<file path="src/rtl/uart_pkg.sv">
// -----------------------------------------------------------------------------
// uart_pkg
//
// Shared declarations for the UART transmitter and receiver:
//   - uart_state_e         : frame state enumeration (IDLE, START, DATA, PARITY,
//                            STOP). The receiver uses the same encoding.
//   - DATA_BITS            : payload bits per frame (8).
//   - START_LEVEL          : line level of the start bit (0).
//   - STOP_LEVEL           : line level of the stop bit and of the idle line (1).
//   - CLKS_PER_BIT_DEFAULT : default clocks per serial bit (5208).
//   - BAUD_CNT_W           : width of the bit-period counter. 16 bits covers the
//                            legal CLKS_PER_BIT range of 2..65535.
// -----------------------------------------------------------------------------
package uart_pkg;

  typedef enum logic [2:0] {
    IDLE,
    START,
    DATA,
    PARITY,
    STOP
  } uart_state_e;

  localparam int   DATA_BITS            = 8;
  localparam logic START_LEVEL          = 1'b0;
  localparam logic STOP_LEVEL           = 1'b1;
  localparam int   CLKS_PER_BIT_DEFAULT = 5208;
  localparam int   BAUD_CNT_W           = 16;

endpackage : uart_pkg

</file>
<file path="src/rtl/uart_baud_tick.sv">
// -----------------------------------------------------------------------------
// uart_baud_tick
//
// Bit-period counter shared by the UART transmitter and receiver. While run is
// high the counter steps 0..CLKS_PER_BIT-1 and then wraps to 0. tick is high
// during the last cycle of each bit period, so the owner advances its state on
// the same edge where the counter wraps. While run is low the counter is held
// at 0, which means every new frame starts with a full bit period.
//
// Parameters:
//   CLKS_PER_BIT : clocks per serial bit, legal range 2..65535
//
// Ports:
//   clk  : in  - clock, rising edge
//   clr  : in  - asynchronous active-high reset; forces the counter to 0
//   run  : in  - count enable; low holds the counter at 0
//   tick : out - high in the final cycle of a bit period (wrap cycle)
// -----------------------------------------------------------------------------
module uart_baud_tick
  import uart_pkg::*;
#(
  parameter int CLKS_PER_BIT = CLKS_PER_BIT_DEFAULT
) (
  input  logic clk,
  input  logic clr,
  input  logic run,
  output logic tick
);

  localparam logic [BAUD_CNT_W-1:0] LAST_CNT = BAUD_CNT_W'(CLKS_PER_BIT - 1);

  logic [BAUD_CNT_W-1:0] cnt_q;
  logic [BAUD_CNT_W-1:0] cnt_d;

  // NOTE: every signal written here gets a default first, so no path through
  // the block can leave a value unassigned and infer a latch.
  always_comb begin
    cnt_d = cnt_q;
    tick  = 1'b0;
    if (!run) begin
      cnt_d = '0;
    end else if (cnt_q == LAST_CNT) begin
      cnt_d = '0;
      tick  = 1'b1;
    end else begin
      cnt_d = cnt_q + BAUD_CNT_W'(1);
    end
  end

  // NOTE: sequential state uses non-blocking assignments only. Every flop then
  // samples its pre-edge value, whatever order the simulator runs the blocks.
  always_ff @(posedge clk or posedge clr) begin
    if (clr) begin
      cnt_q <= '0;
    end else begin
      cnt_q <= cnt_d;
    end
  end

endmodule : uart_baud_tick

</file>
<file path="src/rtl/uart_transmitter.sv">
// -----------------------------------------------------------------------------
// uart_transmitter
//
// Serialises one byte per four-phase req/ack handshake. Frame format:
//   start (0), data[0]..data[7] LSB first, [even parity], stop (1).
//
// Build option:
//   UART_TX_PARITY_EN : when defined, a PARITY bit period is inserted between
//                       DATA and STOP that carries the XOR of the latched byte
//                       (11 bit periods per frame). When undefined the FSM
//                       goes straight from DATA to STOP (10 bit periods).
//
// Parameters:
//   CLKS_PER_BIT : clocks per serial bit, legal range 2..65535
//
// Ports:
//   clk  : in  - clock, rising edge
//   clr  : in  - asynchronous active-high reset; aborts any frame in progress
//   req  : in  - upstream request; data is valid while req is high
//   data : in  - byte to send; sampled only on the accepting edge
//   ack  : out - handshake acknowledge. Rises on acceptance and falls on the
//                first clock req is seen low, in any frame state.
//   txd  : out - serial line, registered; idles high
//   busy : out - high while a frame is being driven on txd
//
// Timing: the edge that accepts a byte also drives the start bit, so txd goes
// low one clock after req rises. The edge that ends STOP returns to IDLE with
// busy low. If req is high and ack is low at that point, the next START begins
// one clock later, which gives a one-clock idle gap between frames.
// -----------------------------------------------------------------------------
module uart_transmitter
  import uart_pkg::*;
#(
  parameter int CLKS_PER_BIT = CLKS_PER_BIT_DEFAULT
) (
  input  logic       clk,
  input  logic       clr,
  input  logic       req,
  input  logic [7:0] data,
  output logic       ack,
  output logic       txd,
  output logic       busy
);

  localparam logic [2:0] LAST_IDX = 3'(DATA_BITS - 1);

  uart_state_e          state_q,   state_d;
  logic [2:0]           bit_idx_q, bit_idx_d;   // data bit currently on txd
  logic [DATA_BITS-1:0] shift_q,   shift_d;     // bits not yet sent, LSB next
  logic                 txd_q,     txd_d;
  logic                 ack_q,     ack_d;
  logic                 busy_q,    busy_d;
`ifdef UART_TX_PARITY_EN
  logic                 parity_q,  parity_d;    // even parity of latched byte
`endif

  logic run;
  logic tick;
  logic accept;

  // The bit timer runs for the whole frame and rests at 0 in IDLE. START
  // therefore always lasts exactly CLKS_PER_BIT clocks after acceptance.
  assign run = (state_q != IDLE);

  uart_baud_tick #(
    .CLKS_PER_BIT(CLKS_PER_BIT)
  ) u_baud_tick (
    .clk (clk),
    .clr (clr),
    .run (run),
    .tick(tick)
  );

  // Next-state logic. Each transition out of START/DATA/PARITY/STOP happens
  // on the tick edge. The bit for the new period is loaded into txd_d at the
  // same time, so txd changes exactly at bit boundaries.
  always_comb begin
    state_d   = state_q;
    bit_idx_d = bit_idx_q;
    shift_d   = shift_q;
    txd_d     = txd_q;
    ack_d     = ack_q;
    busy_d    = busy_q;
`ifdef UART_TX_PARITY_EN
    parity_d  = parity_q;
`endif

    // While ack is high the current handshake is still open, so a held req
    // must not start another frame.
    accept = (state_q == IDLE) && req && !ack_q;

    // ack is independent of the frame, so the handshake can close mid-frame.
    if (accept) begin
      ack_d = 1'b1;
    end else if (ack_q && !req) begin
      ack_d = 1'b0;
    end

    case (state_q)
      IDLE: begin
        if (accept) begin
          shift_d   = data;
`ifdef UART_TX_PARITY_EN
          parity_d  = ^data;
`endif
          bit_idx_d = '0;
          txd_d     = START_LEVEL;
          busy_d    = 1'b1;
          state_d   = START;
        end
      end

      START: begin
        if (tick) begin
          txd_d     = shift_q[0];
          shift_d   = shift_q >> 1;
          bit_idx_d = '0;
          state_d   = DATA;
        end
      end

      DATA: begin
        if (tick) begin
          if (bit_idx_q == LAST_IDX) begin
`ifdef UART_TX_PARITY_EN
            txd_d   = parity_q;
            state_d = PARITY;
`else
            txd_d   = STOP_LEVEL;
            state_d = STOP;
`endif
          end else begin
            txd_d     = shift_q[0];
            shift_d   = shift_q >> 1;
            bit_idx_d = bit_idx_q + 3'd1;
          end
        end
      end

`ifdef UART_TX_PARITY_EN
      PARITY: begin
        if (tick) begin
          txd_d   = STOP_LEVEL;
          state_d = STOP;
        end
      end
`endif

      STOP: begin
        if (tick) begin
          // The line stays at the stop level and becomes the idle level.
          txd_d     = STOP_LEVEL;
          busy_d    = 1'b0;
          bit_idx_d = '0;
          state_d   = IDLE;
        end
      end

      default: begin
        // This covers PARITY when the parity option is not built, and any
        // illegal encoding. Return to a safe idle line.
        txd_d     = STOP_LEVEL;
        busy_d    = 1'b0;
        bit_idx_d = '0;
        state_d   = IDLE;
      end
    endcase
  end

  // All frame state is in one register block. The shift register is reset
  // together with the control state, so an aborted frame leaves no data behind.
  always_ff @(posedge clk or posedge clr) begin
    if (clr) begin
      state_q   <= IDLE;
      bit_idx_q <= '0;
      shift_q   <= '0;
      txd_q     <= STOP_LEVEL;
      ack_q     <= 1'b0;
      busy_q    <= 1'b0;
`ifdef UART_TX_PARITY_EN
      parity_q  <= 1'b0;
`endif
    end else begin
      state_q   <= state_d;
      bit_idx_q <= bit_idx_d;
      shift_q   <= shift_d;
      txd_q     <= txd_d;
      ack_q     <= ack_d;
      busy_q    <= busy_d;
`ifdef UART_TX_PARITY_EN
      parity_q  <= parity_d;
`endif
    end
  end

  assign txd  = txd_q;
  assign ack  = ack_q;
  assign busy = busy_q;

endmodule : uart_transmitter

</file>
<file path="config.mk">
export PLATFORM = asap7
export DESIGN_NAME = uart_transmitter
export DESIGN_NICKNAME = d
export VERILOG_FILES = /design/src/rtl/uart_pkg.sv /design/src/rtl/uart_baud_tick.sv /design/src/rtl/uart_transmitter.sv
export SDC_FILE = /design/constraint.sdc
export NUM_CORES = 1
export LEC_CHECK = 0
export ABC_AREA = 1
export BUFFER_PORTS_ARGS = -buffer_cell BUFx4_ASAP7_75t_R
export CORE_MARGIN = 1
export CORE_UTILIZATION = 45
export CORNER = TC
export DETAILED_ROUTE_END_ITERATION = 8
export PLACE_DENSITY = 0.72
export REMOVE_ABC_BUFFERS = 1
export SLEW_MARGIN = 0
export SYNTH_ARGS = -nofsm -noshare
export SYNTH_HDL_FRONTEND = slang
export SYNTH_SLANG_ARGS = --single-unit
</file>
<file path="constraint.sdc">
# times in ps, capacitances in fF
create_clock -name clk -period 380 [get_ports clk]
set_input_delay 19 -clock clk [delete_from_list [all_inputs] [get_ports clk]]
set_output_delay 19 -clock clk [all_outputs]
set_load 2 [all_outputs]
</file>
<file path="asap7_excerpts/config.mk">
# Some lines of asap7/config.mk
# The design's config.mk overrides what is set with ?=.
export DONT_USE_CELLS          = *x1p*_ASAP7* *xp*_ASAP7*
export DONT_USE_CELLS          += SDF* ICG*
export PLACE_DENSITY ?= 0.60
export MIN_ROUTING_LAYER       ?= M2
export MIN_CLK_ROUTING_LAYER   ?= M4
export MAX_ROUTING_LAYER       ?= M7
</file>
<file path="asap7_excerpts/tech.lef">
# Some lines of asap7/lef/asap7_tech_1x_201209.lef
LAYER M2
  TYPE ROUTING ;
  DIRECTION HORIZONTAL ;
  WIDTH 0.018 ;
  PITCH 0.045 0.036 ;
END M2
LAYER M3
  TYPE ROUTING ;
  DIRECTION VERTICAL ;
  PITCH 0.036 ;
  WIDTH 0.018 ;
END M3
LAYER M4
  TYPE ROUTING ;
  DIRECTION HORIZONTAL ;
  PITCH 0.048 ;
  WIDTH 0.024 ;
END M4
LAYER M5
  TYPE ROUTING ;
  DIRECTION VERTICAL ;
  PITCH 0.048 ;
  WIDTH 0.024 ;
END M5
LAYER M6
  TYPE ROUTING ;
  DIRECTION HORIZONTAL ;
  PITCH 0.064 ;
  WIDTH 0.032 ;
END M6
LAYER M7
  TYPE ROUTING ;
  DIRECTION VERTICAL ;
  PITCH 0.064 ;
  WIDTH 0.032 ;
  TYPE ROUTING ;
  DIRECTION VERTICAL ;
END M7
# Some lines of asap7/lef/asap7sc7p5t_28_R_1x_220121a.lef
SITE asap7sc7p5t
  CLASS CORE ;
  SIZE 0.054 BY 0.270 ;
END asap7sc7p5t
</file>
<file path="asap7_excerpts/setRC.tcl">
# Some lines of asap7/setRC.tcl
# Resistance in kohm and capacitance in fF, per um of wire. Final timing uses extracted values instead.
set_layer_rc -layer M2 -resistance 4.62311E-02 -capacitance 1.84542E-01
set_layer_rc -layer M3 -resistance 3.63251E-02 -capacitance 1.53955E-01
set_layer_rc -layer M4 -resistance 2.03083E-02 -capacitance 1.89434E-01
set_layer_rc -layer M5 -resistance 1.93005E-02 -capacitance 1.71593E-01
set_layer_rc -layer M6 -resistance 1.18619E-02 -capacitance 1.76146E-01
set_layer_rc -layer M7 -resistance 1.25311E-02 -capacitance 1.47030E-01
set_wire_rc -signal -resistance 3.23151E-02 -capacitance 1.73323E-01
set_wire_rc -clock -resistance 5.13971E-02 -capacitance 1.44549E-01
</file>
<file path="asap7_excerpts/cells.lib">
/* Excerpt of the cell library that the flow read, with its values unchanged. It holds, for a
   selection of cell families, the type with the most instances after synthesis (run 1). It also
   covers part of the worst setup path after synthesis (run 1). Delay tables are given for some arcs
   of that path, cut to the rows and columns near its slews and loads. All files have the units and
   conditions of the first. Other cells, attributes and tables are omitted. */
/* asap7/lib/NLDM/asap7sc7p5t_INVBUF_RVT_TT_nldm_220122.lib.gz */
library (asap7sc7p5t_INVBUF_RVT_TT_nldm_211120) {
  delay_model : table_lookup;
  capacitive_load_unit (1,ff);
  leakage_power_unit : "1pW";
  time_unit : "1ps";
  voltage_unit : "1V";
  nom_temperature : 25;
  nom_voltage : 0.7;
  operating_conditions (PVT_0P7V_25C) {
    process : 1;
    temperature : 25;
    voltage : 0.7;
  }
  lu_table_template (delay_template_7x7_x1) {
    variable_1 : input_net_transition;
    variable_2 : total_output_net_capacitance;
  }
  cell (BUFx12f_ASAP7_75t_R) {
    area : 0.26244;
    pin (Y) {
      direction : output;
      function : "A";
      timing () {
        related_pin : "A";
        timing_sense : positive_unate;
        timing_type : combinational;
        cell_fall (delay_template_7x7_x1) {
          index_1 ("10, 20, 40, 80");
          index_2 ("5.76, 11.52, 23.04");
          values ( \
            "18.1214, 20.4883, 24.4453", \
            "21.6225, 23.9807, 27.9103", \
            "27.5888, 30.0249, 34.0631", \
            "35.7581, 38.3931, 42.6129" \
          );
        }
      }
    }
    pin (A) {
      direction : input;
      capacitance : 2.34288;
    }
  }
  cell (INVx4_ASAP7_75t_R) {
    area : 0.08748;
    pin (Y) {
      direction : output;
      function : "!A";
      timing () {
        related_pin : "A";
        timing_sense : negative_unate;
        timing_type : combinational;
        cell_rise (delay_template_7x7_x1) {
          index_1 ("20, 40, 80");
          index_2 ("2.88, 5.76, 11.52");
          values ( \
            "11.1416, 14.9496, 20.9625", \
            "14.9641, 20.2065, 28.0286", \
            "20.1329, 27.3178, 38.2356" \
          );
        }
      }
    }
    pin (A) {
      direction : input;
      capacitance : 2.33645;
    }
  }
}
/* asap7/lib/NLDM/asap7sc7p5t_OA_RVT_TT_nldm_211120.lib.gz */
library (asap7sc7p5t_OA_RVT_TT_nldm_211120) {
  lu_table_template (delay_template_7x7_x1) {
    variable_1 : input_net_transition;
    variable_2 : total_output_net_capacitance;
  }
  cell (OAI21x1_ASAP7_75t_R) {
    area : 0.11664;
    pin (Y) {
      direction : output;
      function : "(!A1 * !A2) + (!B)";
      timing () {
        related_pin : "A2";
        timing_sense : negative_unate;
        timing_type : combinational;
        cell_rise (delay_template_7x7_x1) {
          index_1 ("10, 20, 40");
          index_2 ("0.72, 1.44, 2.88");
          values ( \
            "11.6909, 14.5349, 20.1832", \
            "14.1583, 17.2087, 22.8561", \
            "17.7709, 21.4119, 27.9083" \
          );
        }
      }
    }
    pin (A1) {
      direction : input;
      capacitance : 1.1124;
    }
    pin (A2) {
      direction : input;
      capacitance : 0.952497;
    }
    pin (B) {
      direction : input;
      capacitance : 1.25069;
    }
  }
}
/* asap7/lib/NLDM/asap7sc7p5t_SEQ_RVT_TT_nldm_220123.lib */
library (asap7sc7p5t_SEQ_RVT_TT_nldm_220123) {
  lu_table_template (delay_template_7x7) {
    variable_1 : input_net_transition;
    variable_2 : total_output_net_capacitance;
  }
  cell (DFFASRHQNx1_ASAP7_75t_R) {
    area : 0.37908;
    leakage_power () {
      value : 288.555;
    }
    pin (QN) {
      direction : output;
      function : "IQN";
      timing () {
        related_pin : "CLK";
        timing_sense : non_unate;
        timing_type : rising_edge;
        cell_rise (delay_template_7x7) {
          index_1 ("5, 10");
          index_2 ("1.44, 2.88, 5.76, 11.52");
          values ( \
            "56.4726, 65.0016, 79.1087, 103.387", \
            "58.1956, 66.7304, 80.8384, 105.117" \
          );
        }
      }
    }
    pin (CLK) {
      direction : input;
      capacitance : 0.462899;
    }
    pin (D) {
      direction : input;
      capacitance : 0.561679;
    }
    pin (RESETN) {
      direction : input;
      capacitance : 0.73979;
    }
    pin (SETN) {
      direction : input;
      capacitance : 1.07945;
    }
    ff (IQN,IQNN) {
      clear : "!SETN";
      clocked_on : "CLK";
      next_state : "!D";
      preset : "!RESETN";
    }
  }
}
/* asap7/lib/NLDM/asap7sc7p5t_SIMPLE_RVT_TT_nldm_211120.lib.gz */
library (asap7sc7p5t_SIMPLE_RVT_TT_nldm_211120) {
  lu_table_template (delay_template_7x7_x1) {
    variable_1 : input_net_transition;
    variable_2 : total_output_net_capacitance;
  }
  cell (NAND2x1_ASAP7_75t_R) {
    area : 0.08748;
    leakage_power () {
      value : 91.2355;
    }
    pin (Y) {
      direction : output;
      function : "(!A) + (!B)";
    }
    pin (A) {
      direction : input;
      capacitance : 0.990183;
    }
    pin (B) {
      direction : input;
      capacitance : 0.990331;
    }
  }
  cell (NAND2x2_ASAP7_75t_R) {
    area : 0.1458;
    pin (Y) {
      direction : output;
      function : "(!A) + (!B)";
      timing () {
        related_pin : "B";
        timing_sense : negative_unate;
        timing_type : combinational;
        cell_rise (delay_template_7x7_x1) {
          index_1 ("10, 20");
          index_2 ("2.88, 5.76");
          values ( \
            "13.3457, 19.2224", \
            "16.9193, 22.8014" \
          );
        }
      }
    }
    pin (A) {
      direction : input;
      capacitance : 1.92205;
    }
    pin (B) {
      direction : input;
      capacitance : 2.03952;
    }
  }
  cell (NOR2x1_ASAP7_75t_R) {
    area : 0.08748;
    leakage_power () {
      value : 82.0628;
    }
    pin (Y) {
      direction : output;
      function : "(!A * !B)";
    }
    pin (A) {
      direction : input;
      capacitance : 1.00136;
    }
    pin (B) {
      direction : input;
      capacitance : 1.01718;
    }
  }
  cell (NOR2x2_ASAP7_75t_R) {
    area : 0.1458;
    pin (Y) {
      direction : output;
      function : "(!A * !B)";
      timing () {
        related_pin : "B";
        timing_sense : negative_unate;
        timing_type : combinational;
        cell_fall (delay_template_7x7_x1) {
          index_1 ("10, 20, 40");
          index_2 ("1.44, 2.88, 5.76");
          values ( \
            "9.17407, 11.6296, 16.5004", \
            "11.8038, 14.945, 20.0166", \
            "15.4181, 19.7415, 26.3428" \
          );
        }
      }
    }
    pin (A) {
      direction : input;
      capacitance : 1.93079;
    }
    pin (B) {
      direction : input;
      capacitance : 2.05083;
    }
  }
}
</file>
Word-level counts from Yosys, hierarchy flattened
Index checks and enable logic that the tools add are counted.

Equality and inequality tests: 12. $add $sub $neg: 2. Reductions and logical operators: 16. Mux-type cells: 30. Bitwise logic cells: 1.

Operators by type and width (count): 2-to-1 mux 16 bit (2); 2-to-1 mux 8 bit (4); 2-to-1 mux 3 bit (8); one-hot mux 8 bit (3 select lines) (1); adder 16 x 1 -> 16 bit, second input constant (1); equality test 16 x 13 -> 1 bit, second input constant (1); inequality test 2 bit, second input constant (6); one-hot mux 3 bit (4 select lines) (1); 2-to-1 mux 1 bit (11); AND reduction 5 bit (2); one-hot mux 3 bit (3 select lines) (1); AND reduction 4 bit (2); equality test 3 bit, second input constant (2); nonzero test 3 bit (2); one-hot mux 1 bit (4 select lines) (1); OR reduction 2 bit (2); adder 3 x 1 -> 3 bit, second input constant (1); equality test 3 x 1 -> 1 bit, second input constant (1); equality test 3 x 2 -> 1 bit, second input constant (1); logical AND 1 bit (3); zero test 3 bit (1); one-hot mux 1 bit (3 select lines) (1); AND reduction 3 bit (1); zero test 1 bit (2); other kinds (3) (3).

Input bits: 11. Output and inout port bits: 3. Logic and storage cells: 68. Register bits: 33.

Depth between registers and ports, before layout
Gate-level depths: netlist (run 1).

Depth after elaboration: 5. Mapped depth: 10. Mapped depth without buffers: 9.

Hierarchy
Synthesis (run 1) repeated with hierarchy kept, for this count alone.

Cell total of the unflattened synthesis: 244. Area total of the unflattened synthesis: 33.476 um^2.

Modules (own cells, without submodules): uart_transmitter (instances 1, area each 18.050 um^2, cells each 133, seq. area each 6.444 um^2); uart_baud_tick (instances 1, area each 15.426 um^2, cells each 111, seq. area each 6.065 um^2).

Least setup slack after synthesis (run 1)
Ideal clock, no wire load.

Kind: register to register. Start: register u_baud_tick.cnt_q[0]. End: register shift_q[1]. Stages on the path, launching flop included: 10. Arrival: 246.7 ps. Setup slack: 105.7 ps. Cell sequence: DFFASRHQNx1 NOR2x2 INVx4 NOR2x2 NAND2x2 NOR2x2 OAI21x1 NOR2x2 BUFx12f OAI21x1.

Word-level cells in the longest chain between the ends: 5. Elaborated cells on any way between the ends: 6. Classes of those cells: eq/ne: 3; mux: 2; reduce/logical: 1.

RTL lines: from (decl) (RTL line uart_baud_tick.sv:32) `logic [BAUD_CNT_W-1:0] cnt_q;`; from (signal assigned) (RTL line uart_baud_tick.sv:56) `cnt_q <= cnt_d;`; equality test 16 x 13 -> 1 bit * (RTL line uart_baud_tick.sv:42) `end else if (cnt_q == LAST_CNT) begin`; 2-to-1 mux 1 bit * (RTL line uart_baud_tick.sv:42); 2-to-1 mux 1 bit * (RTL line uart_baud_tick.sv:40) `if (!run) begin`; inequality test 2 bit (no line); AND reduction 5 bit (no line) *; to (signal assigned) (RTL line uart_transmitter.sv:186) `shift_q <= shift_d;`; to (decl) (RTL line uart_transmitter.sv:49) `logic [DATA_BITS-1:0] shift_q, shift_d;`.

Every way passes the cells marked *; elsewhere a longest branch is shown, timed or not. A chain may end at the register's enable or synchronous reset.

Worst setup path after layout (run 1)
Start: register u_baud_tick.cnt_q[11]. End: register shift_q[7].

The elaborated chain is that of the path after synthesis.

Use of the excerpt's cells after synthesis (run 1)
Instances and area: DFFASRHQNx1 (count 33, total area 12.510 um^2); NOR2x1 (count 29, total area 2.537 um^2); NAND2x1 (count 28, total area 2.449 um^2); OAI21x1 (count 15, total area 1.750 um^2); NAND2x2 (count 6, total area 0.875 um^2); NOR2x2 (count 6, total area 0.875 um^2); BUFx12f (count 1, total area 0.262 um^2); INVx4 (count 1, total area 0.087 um^2); other types (18) (count 100, total area 8.267 um^2); all cells (count 219, total area 29.612 um^2).

Cell delays on the worst setup path before layout (run 1)
Ideal clock, no wire load.

Kind: register to register. Clock arrival at the launching flip-flop: 0.0 ps.

Arcs: DFFASRHQNx1 (pins CLK -> QN, transitions rise -> rise, input transition 0.0 ps, load capacitance 3.34 fF, arc delay 65.5 ps, output arrival 65.5 ps); NOR2x2 (pins A -> Y, transitions rise -> fall, input transition 43.1 ps, load capacitance 4.28 fF, arc delay 25.5 ps, output arrival 91.0 ps); INVx4 (pins A -> Y, transitions fall -> rise, input transition 27.0 ps, load capacitance 3.59 fF, arc delay 13.6 ps, output arrival 104.6 ps); NOR2x2 (pins B -> Y, transitions rise -> fall, input transition 15.1 ps, load capacitance 2.04 fF, arc delay 11.7 ps, output arrival 116.3 ps); NAND2x2 (pins B -> Y, transitions fall -> rise, input transition 16.0 ps, load capacitance 3.07 fF, arc delay 15.9 ps, output arrival 132.2 ps); NOR2x2 (pins A -> Y, transitions rise -> fall, input transition 22.2 ps, load capacitance 4.50 fF, arc delay 19.8 ps, output arrival 152.0 ps); OAI21x1 (pins A2 -> Y, transitions fall -> rise, input transition 22.9 ps, load capacitance 2.88 fF, arc delay 23.6 ps, output arrival 175.6 ps); NOR2x2 (pins A -> Y, transitions rise -> fall, input transition 33.6 ps, load capacitance 8.28 fF, arc delay 30.1 ps, output arrival 205.7 ps); BUFx12f (pins A -> Y, transitions fall -> fall, input transition 37.1 ps, load capacitance 11.70 fF, arc delay 29.2 ps, output arrival 234.9 ps); OAI21x1 (pins A2 -> Y, transitions fall -> rise, input transition 13.2 ps, load capacitance 0.56 fF, arc delay 11.8 ps, output arrival 246.7 ps).

Arrival: 246.7 ps. Required time: 352.4 ps. Setup slack: 105.7 ps.

==> impl_metrics.json, run 1 <==
{
  "start_util_pct": 47.0,
  "reg2reg_depth": 8,
  "ant_nets": 0,
  "worst_slew_pin_slew_ps": 134,
  "vias": 1875,
  "power.density_nw_per_um2": 3930,
  "timing.setup.tns_ps": 0,
  "synthTopCellsByArea": "DFFASRHQNx1 42%, NOR2x1 8.6%, NAND2x1 8.3%, OAI21x1 5.9%, AND3x1 4.1%",
  "drt_iter0_drc": 26,
  "hold_path.class": "in2async",
  "grt_pass1_vias": 1763,
  "outcome": "finished clean",
  "clk_latency_ps": 51,
  "p_leak_nw": 29.3,
  "vdd.ir_drop.worst_uv": 1150,
  "worst_ep_arrival_time_ps": 343,
  "cts_tree": "built",
  "cts.clk_slew.worst_paths_ps": 31,
  "min_period_ps": 298,
  "path_max_fanout": 16,
  "maxSlewViolCount": 0,
  "cts.sinks": 33,
  "area_delta_synth_final_pct": 16.1,
  "core_area_um2": 63.0,
  "clockBufferDepth": 2,
  "num_rows": 29,
  "worstPathRequired_ps": 425,
  "timing.max_cap.violations": 0,
  "synth.avg_cell_area_um2": 0.135,
  "cts_root_buf": "BUFx2",
  "wl_per_cell_um": 1.36,
  "yosysTopAreaCell": "DFFASRHQNx1",
  "port_buffers": 13,
  "die_w_um": 10.1,
  "synth_top_area_share_pct": 42.2,
  "firstDrtPassIters": 3,
  "dieArea_um2": 102,
  "drcViolationCount": 0,
  "die_y_um": 10.1,
  "cp-end-kind": "register",
  "synth_area_um2": 29.6,
  "overflow": 0,
  "synth_cell_type_count": 26,
  "final_nets": 281,
  "vias_per_cell": 5.72,
  "crit_type": "reg2reg",
  "crit_end": "shift_q[7]",
  "setup_violations": 0,
  "rrSetupSlack_ps": 82,
  "slew-limit-headroom_pct": 58.1,
  "ys_warn_count": 1,
  "seq_area_frac_synth_pct": 42.2,
  "fmax_mhz": 3360,
  "cp-startpoint": "u_baud_tick.cnt_q[11]",
  "gp_congestion": 0.527,
  "period_share_pct": 78.4,
  "synthCells": 219,
  "grt_max_degree": 20,
  "synth_seq_cells": 33,
  "antenna_cells": 0,
  "hpwl_um": 345,
  "rsz0062_at_grt": "false",
  "grt_pass1_wl_um": 781,
  "grt_usage_pct": 6.00,
  "drive_above_1_share_pct": 22.6,
  "final_cells": 328,
  "slowest_stage": "DFFASRHQNx1",
  "r2r-start": "u_baud_tick.cnt_q[11]",
  "crit_path_start_kind": "register",
  "crit_chain": "NAND2x1 > NOR2x1 > NAND2x2 > NOR2x2 > OAI21x1 > NOR2x2 > NAND2x1 > OAI21x1",
  "wirelength_um": 446,
  "h-tree-depth": 2,
  "hold_violations": 0,
  "r2r-end": "shift_q[7]",
  "dp_cells": 320,
  "ioPinCount": 14,
  "power_mw": 0.135,
  "clock_skew_ps": 4.84,
  "cts_made_buffers": 5,
  "cpPeakStageDelay_ps": 81
}
routing by layer:
metal	GRT usage, %	routed length, um	vias to the layer above
M1	-	-	767
M2	14.5	188	1023
M3	11.1	212	72
M4	1.82	30	13
M5	2.03	14	0
M6	0	0	0
M7	0	0	-
cells by family (layout without fill, tap and decap cells):
family / Yosys count / after routing / share of synthesized area [%]
other cells: 1 / 33 / 0.148
buf+inv: 34 / 53 / 6.35
compound gates: 47 / 47 / 17.2
flops: 33 / 33 / 42.2
simple gates: 104 / 104 / 34.1
how the worst min path moves through the flow:
stage | startpoint | end | slack, ps
after CTS | clr | shift_q[3] | 4
after floorplan | req | ack | 22
after global routing | req | ack | 0.6
after detailed placement | req | ack | 48
final | clr | shift_q[2] | 1
after global placement | req | ack | 49
critical path: cells and delay by family (launching register included):
kind             cells  cell delay [ps]
AO/OA/AOI/OAI        2               40
flip-flops           1               81
AND/OR/NAND/NOR      6              165
power by group:
group	total, mW	switching [mW]	internal [mW]
Sequential	0.0698	0	0.0698
Combinational	0.00774	0.00497	0.00275
Clock	0.0576	0.0328	0.0248
Total	0.135	0.0378	0.0973
area by class of cell:
type | instances | area, um^2
Tap cell | 58 | 1.69
Clock buffer | 7 | 0.612
Timing Repair Buffer | 15 | 1.49
Inverter | 31 | 1.46
Multi-Input combinational cell | 151 | 15.2
Tie cell | 33 | 1.44
Sequential cell | 33 | 12.5
Fill cell | 344 | 28.6
sequential cells by signal, summed over array words and instances, names as in the netlist:
name / flops
txd: 1
shift_q: 8
ack: 1
bit_idx_q: 3
state_q: 3
u_baud_tick.cnt_q: 16
busy: 1
placed cells by master, fill, tap and decap left out, types with 2 or more instances in the layout:
master	synthesis	layout
OR4x1	2	2
OAI21x1	15	15
BUFx4	0	13
NAND3x1	2	2
AND3x1	14	14
AO21x1	10	10
INVx1	26	26
AND2x2	8	8
OR3x1	7	7
NAND2x2	6	6
NOR2x2	6	6
AOI21x1	8	8
NOR2x1	29	29
NAND2x1	28	28
DFFASRHQNx1	33	33
TIEHIx1	1	33
BUFx2	1	7
INVx2	4	4
OA21x2	11	11
Yosys cell counts:
cell / count
DFFASRHQNx1: 33
NOR2x1: 29
NAND2x1: 28
INVx1: 26
OAI21x1: 15
AND3x1: 14
OA21x2: 11
AO21x1: 10
AND2x2: 8
AOI21x1: 8
OR3x1: 7
NAND2x2: 6
NOR2x2: 6
INVx2: 4
NAND3x1: 2
OR4x1: 2
AND3x4: 1
AOI22x1: 1
BUFx12f: 1
BUFx2: 1
BUFx3: 1
INVx4: 1
OA211x2: 1
OAI22x1: 1
OR2x2: 1
TIEHIx1: 1
through the flow:
step           utilization (%)  worst slack (ps)  area, um^2  hold slack (ps)
3_5_place_dp              53.5              84.5        33.7             48.4
5_1_grt                   54.6              67.1        34.4            0.601
4_1_cts                   54.6              80.4        34.4             3.99
3_3_place_gp              53.5              86.7        33.7             49.5
2_1_floorplan                -               103        30.6             21.9
6_report                  54.6              82.1        34.4             1.20
timing repair:
item                      in CTS  in global routing
hold buffers                   1                  0
hold endpoints to repair       1                  0
setup buffers                  0                  0
resized for setup              0                  0
(Power assumes the default switching activity.)
==> inputs of run 2 (changes only) <==
==> constraint.sdc (replaced) <==
# times in ps, capacitances in fF
create_clock -name clk -period 310 [get_ports clk]
set_input_delay 15.5 -clock clk [delete_from_list [all_inputs] [get_ports clk]]
set_output_delay 15.5 -clock clk [all_outputs]
set_load 2 [all_outputs]
==> impl_metrics.json, run 2 (same netlist as run 1, synthesis figures left out) <==
{
  "wl_per_cell_um": 1.39,
  "worstPathRequired_ps": 355,
  "worst_slew_pin_slew_ps": 110,
  "p_leak_nw": 30.4,
  "clockBufferDepth": 2,
  "largest_reg_flops": 16,
  "start_util_pct": 47.0,
  "worst_ep_arrival_time_ps": 341,
  "fin_ws_ps": 13.5,
  "internal-power_mw": 0.119,
  "clk_latency_ps": 52,
  "vdd.ir_drop.worst_uv": 1390,
  "setup_violations": 0,
  "cts_made_buffers": 5,
  "timing.setup.tns_ps": 0,
  "rsz0062_at_grt": "false",
  "wirelength_um": 467,
  "cts.sinks": 33,
  "cts.clk_slew.worst_paths_ps": 31,
  "fillCellCount": 363,
  "cts_tree": "built",
  "dieArea_um2": 102,
  "antenna_cells": 0,
  "drive_above_1_share_pct": 24.5,
  "p_seq_share_pct": 51.2,
  "vias": 1922,
  "final_cells": 335,
  "cts_root_buf": "BUFx2",
  "mostFrequentLayoutCells": "33 x DFFASRHQNx1, 33 x TIEHIx1, 29 x NOR2x1, 28 x NAND2x1, 26 x INVx1",
  "hold_path.class": "in2reg",
  "num_rows": 29,
  "pre_cts_ws_ps": 20.9,
  "firstDrtPassIters": 3,
  "dp_cells": 325,
  "gp_congestion": 0.531,
  "drcViolationCount": 0,
  "whs_ps": 6.79,
  "hpwl_um": 349,
  "rrSetupSlack_ps": 13,
  "ioPinCount": 14,
  "die_y_um": 10.1,
  "grt_pass1_wl_um": 813,
  "power_mw": 0.167,
  "die_w_um": 10.1,
  "h-tree-depth": 2,
  "min_period_ps": 297,
  "power.density_nw_per_um2": 4780,
  "fmax_mhz": 3370,
  "combinationalPowerShare_pct": 6.0,
  "regMostFlops": "u_baud_tick.cnt_q",
  "outcome": "finished clean",
  "grt_max_degree": 23,
  "grt_pass1_vias": 1840,
  "ant_nets": 0,
  "core_area_um2": 63.0,
  "postCtsSetupRepairBufs": 0,
  "hold_violations": 0,
  "reg_top3": "u_baud_tick.cnt_q x16, shift_q x8",
  "overflow": 0,
  "vias_per_cell": 5.74,
  "p_switching_mw": 0.0476,
  "cp-end-kind": "register",
  "grt_usage_pct": 6.34,
  "crit_path_start_kind": "register",
  "crit_type": "reg2reg",
  "final_nets": 288,
  "clock_skew_ps": 5.23,
  "timing.max_cap.violations": 0,
  "period_share_pct": 95.6,
  "area_delta_synth_final_pct": 18.1,
  "swShare_pct": 28.5,
  "clkPwrFrac_pct": 42.9,
  "drt_iter0_drc": 27,
  "path_max_fanout": 16,
  "maxSlewViolCount": 0,
  "slew-limit-headroom_pct": 65.7,
  "port_buffers": 13
}
==> run 2: changes by cell type in the layout (fill, tap and decap cells not counted) <==
cell / previous run / this run
BUFx2: 7 / 9
BUFx3: 1 / 6
==> run 2: routing by layer <==
metal / vias to the layer above / track usage [%] / routed length (um)
M2: 1060 / 14.4 / 190
M7: - / 0 / 0
M3: 66 / 12.3 / 227
M6: 0 / 0 / 0
M4: 15 / 1.46 / 33
M1: 781 / - / -
M5: 0 / 2.92 / 15
==> run 2: final cells by class <==
type	instances	area (um^2)	area share, %
tie cells	33	1.44	4.13
flip-flops and latches	33	12.5	35.8
clock buffers	7	0.612	1.75
repair buffers	22	2.07	5.92
well taps	58	1.69	4.84
inverters	31	1.46	4.17
multi-input cells	151	15.2	43.4
==> run 2: worst paths after layout <==
path                                       from              endpoint  cells after the start
min in group asynchronous                   clr  u_baud_tick.cnt_q[1]                      3
setup / recovery           u_baud_tick.cnt_q[4]            shift_q[6]                      9
max in group asynchronous                   clr            shift_q[6]                      4
hold reg to reg                      shift_q[0]            shift_q[0]                      1
setup reg to reg           u_baud_tick.cnt_q[4]            shift_q[6]                      9
hold / removal                          data[7]            shift_q[7]                      4
==> run 2: critical path, stage by stage (launching register included) <==
cell         delay (ps)
DFFASRHQNx1          81
NOR2x2               22
NAND2x2              18
INVx2                11
NAND2x2              15
NOR2x2               20
OAI21x1              25
NOR2x2               47
NAND2x1              30
OAI21x1              15
==> run 2: power by group through the flow <==
stage | registers (mW) | logic, mW | clock network [mW]
after CTS | 0.0855 | 0.00990 | 0.0727
after global routing | 0.0854 | 0.0108 | 0.0768
after global placement | 0.0885 | 0.00920 | 0
final | 0.0855 | 0.00996 | 0.0716
after detailed placement | 0.0885 | 0.00927 | 0
after floorplan | 0.0886 | 0.00493 | 0
==> run 2: what timing repair did <==
item                                    4_1_cts  5_1_grt
endpoints found under the hold margin        11        0
hold buffers                                  3        0
endpoints found under the setup margin        0        0
gates resized for setup                       0        0
==> run 2: per-stage QoR <==
stage               utilization, %  instance area, um^2
CTS                           55.5                 35.0
global placement              54.2                 34.1
floorplan                        -                 30.6
global route                  55.5                 35.0
detailed placement            54.2                 34.1
finish                        55.5                 35.0
==> inputs of run 3 (changes only) <==
--- a/config.mk
+++ b/config.mk
@@ -8,10 +8,10 @@
 export ABC_AREA = 1
 export BUFFER_PORTS_ARGS = -buffer_cell BUFx4_ASAP7_75t_R
 export CORE_MARGIN = 1
-export CORE_UTILIZATION = 45
+export CORE_UTILIZATION = 59
 export CORNER = TC
 export DETAILED_ROUTE_END_ITERATION = 8
-export PLACE_DENSITY = 0.72
+export PLACE_DENSITY = 0.88
 export REMOVE_ABC_BUFFERS = 1
 export SLEW_MARGIN = 0
 export SYNTH_ARGS = -nofsm -noshare
==> constraint.sdc (replaced) <==
# times in ps, capacitances in fF
create_clock -name clk -period 320 [get_ports clk]
set_input_delay 16 -clock clk [delete_from_list [all_inputs] [get_ports clk]]
set_output_delay 16 -clock clk [all_outputs]
set_load 2 [all_outputs]
==> impl_metrics.json, run 3 (same netlist as run 1, synthesis figures left out) <==
{
  "whs_ps": 4.55,
  "grt_pass1_vias": 1829,
  "wl_m4_um": 34,
  "overflow": 0,
  "worstPathRequired_ps": 367,
  "wl_per_cell_um": 1.35,
  "vdd.ir_drop.worst_uv": 1390,
  "r2r-start": "u_baud_tick.cnt_q[4]",
  "m2_length_um": 173,
  "core_area_um2": 47.4,
  "reg_top3": "u_baud_tick.cnt_q x16, shift_q x8",
  "cpPeakStageDelay_ps": 82,
  "die_y_um": 9.08,
  "slew-limit-headroom_pct": 63.8,
  "cts.sinks": 33,
  "period_share_pct": 92.5,
  "hold_path.class": "in2reg",
  "min-delay-start": "data[7]",
  "drt_iter0_drc": 32,
  "cpMostUsedCell": "NOR2x2",
  "internal-power_mw": 0.118,
  "clkPwrFrac_pct": 44.8,
  "holdPathStages": 4,
  "gp_congestion": 0.513,
  "antenna_cells": 0,
  "reg2reg_depth": 9,
  "ioPinCount": 14,
  "p_seq_share_pct": 49.3,
  "crit_path_start_kind": "register",
  "worst_slew_pin_slew_ps": 116,
  "regMostFlops": "u_baud_tick.cnt_q",
  "path_max_fanout": 16,
  "ant_nets": 0,
  "fmax_mhz": 3380,
  "drcViolationCount": 0,
  "slowest_stage": "DFFASRHQNx1",
  "timing.max_cap.violations": 0,
  "cp-end-kind": "register",
  "r2r-end": "shift_q[7]",
  "largest_reg_flops": 16,
  "power.density_nw_per_um2": 4820,
  "outcome": "finished clean",
  "cts_root_buf": "BUFx2",
  "setup_violations": 0,
  "clock_skew_ps": 6.11,
  "cts_tree": "built",
  "rrSetupSlack_ps": 24,
  "h-tree-depth": 2,
  "maxSlewViolCount": 0,
  "rsz0062_at_grt": "false",
  "min_period_ps": 296,
  "die_w_um": 9.08,
  "num_rows": 25,
  "multi_input_area_um2": 15.2,
  "drive_above_1_share_pct": 24.5,
  "grt_pass1_wl_um": 787,
  "worst_ep_arrival_time_ps": 343,
  "grt_usage_pct": 7.62,
  "start_util_pct": 62.5,
  "dieArea_um2": 82.5,
  "power_mw": 0.168,
  "crit_type": "reg2reg",
  "clockBufferDepth": 2,
  "wl_m3_um": 220,
  "timing.setup.tns_ps": 0,
  "hold_violations": 0,
  "firstDrtPassIters": 2,
  "hold_end": "shift_q[7]",
  "vias_per_cell": 6.02,
  "mostFrequentLayoutCells": "33 x DFFASRHQNx1, 33 x TIEHIx1, 29 x NOR2x1, 28 x NAND2x1, 26 x INVx1",
  "cts.clk_slew.worst_paths_ps": 35,
  "p_switching_mw": 0.0497,
  "port_buffers": 13,
  "hpwl_um": 340,
  "ff_latch_area_um2": 12.5,
  "final_nets": 287,
  "wirelength_um": 440,
  "area_delta_synth_final_pct": 17.5,
  "swShare_pct": 29.6,
  "grt_max_degree": 22,
  "clk_latency_ps": 54,
  "combinationalPowerShare_pct": 5.8,
  "fillCellCount": 252,
  "p_leak_nw": 30.5,
  "crit_chain": "NOR2x2 > NAND2x2 > INVx2 > NAND2x2 > NOR2x2 > OAI21x1 > NOR2x2 > NAND2x1 > OAI21x1",
  "vias": 1970,
  "cts_made_buffers": 5
}
run 3: area by class of cell:
cell class / instances / share of cell area [%]
inverters: 31 / 4.19
clock inverters: 2 / 0.419
clock buffers: 6 / 1.63
tie cells: 33 / 4.15
well taps: 50 / 4.19
multi-input cells: 151 / 43.6
flip-flops and latches: 33 / 35.9
repair buffers: 21 / 5.87
run 3: metal layers:
metal  track usage, %  vias to the layer above  share of wire (%)
M1                  -                      780                  -
M2               17.4                     1091                 39
M3               14.7                       84                 50
M4               2.64                       15                7.7
M5               2.49                        0                2.7
M6                  0                        0                  0
M7                  0                        -                  0
run 3: worst max-delay path by stage:
stage,from,to,slack (ps),cells after the start
floorplan,state_q[1],shift_q[2],43,8
global placement,state_q[1],shift_q[4],35,8
detailed placement,state_q[1],shift_q[4],29,8
CTS,u_baud_tick.cnt_q[0],shift_q[6],26,9
global route,u_baud_tick.cnt_q[0],shift_q[4],13,9
finish,u_baud_tick.cnt_q[4],shift_q[7],24,9
run 3: repair_timing:
item | in CTS | in global routing
setup endpoints to repair | 0 | 0
setup buffers | 0 | 0
gates resized for setup | 0 | 0
hold buffers | 3 | 0
endpoints found under the hold margin | 13 | 0
run 3: worst max-delay path, delay by kind of cell, from the launching register on:
family	cells	cell delay, ps
compound gates	2	40
buf+inv	1	11
flops	1	82
simple gates	6	153
run 3: power groups by stage:
stage               Combinational, mW  Sequential, mW  Clock, mW
floorplan                     0.00478          0.0858          0
global placement              0.00907          0.0857          0
detailed placement            0.00912          0.0857          0
CTS                           0.00973          0.0827     0.0766
global route                   0.0106          0.0826     0.0800
finish                        0.00981          0.0827     0.0752
run 3: through the flow:
stage / instance area (um^2) / worst slack, ps / cells / utilization (%)
global placement: 33.9 / 35.1 / 316 / 71.5
global route: 34.8 / 13.3 / 327 / 73.4
floorplan: 30.6 / 43.3 / 248 / -
CTS: 34.8 / 25.7 / 327 / 73.4
finish: 34.8 / 24.0 / 327 / 73.4
detailed placement: 33.9 / 29.0 / 316 / 71.5
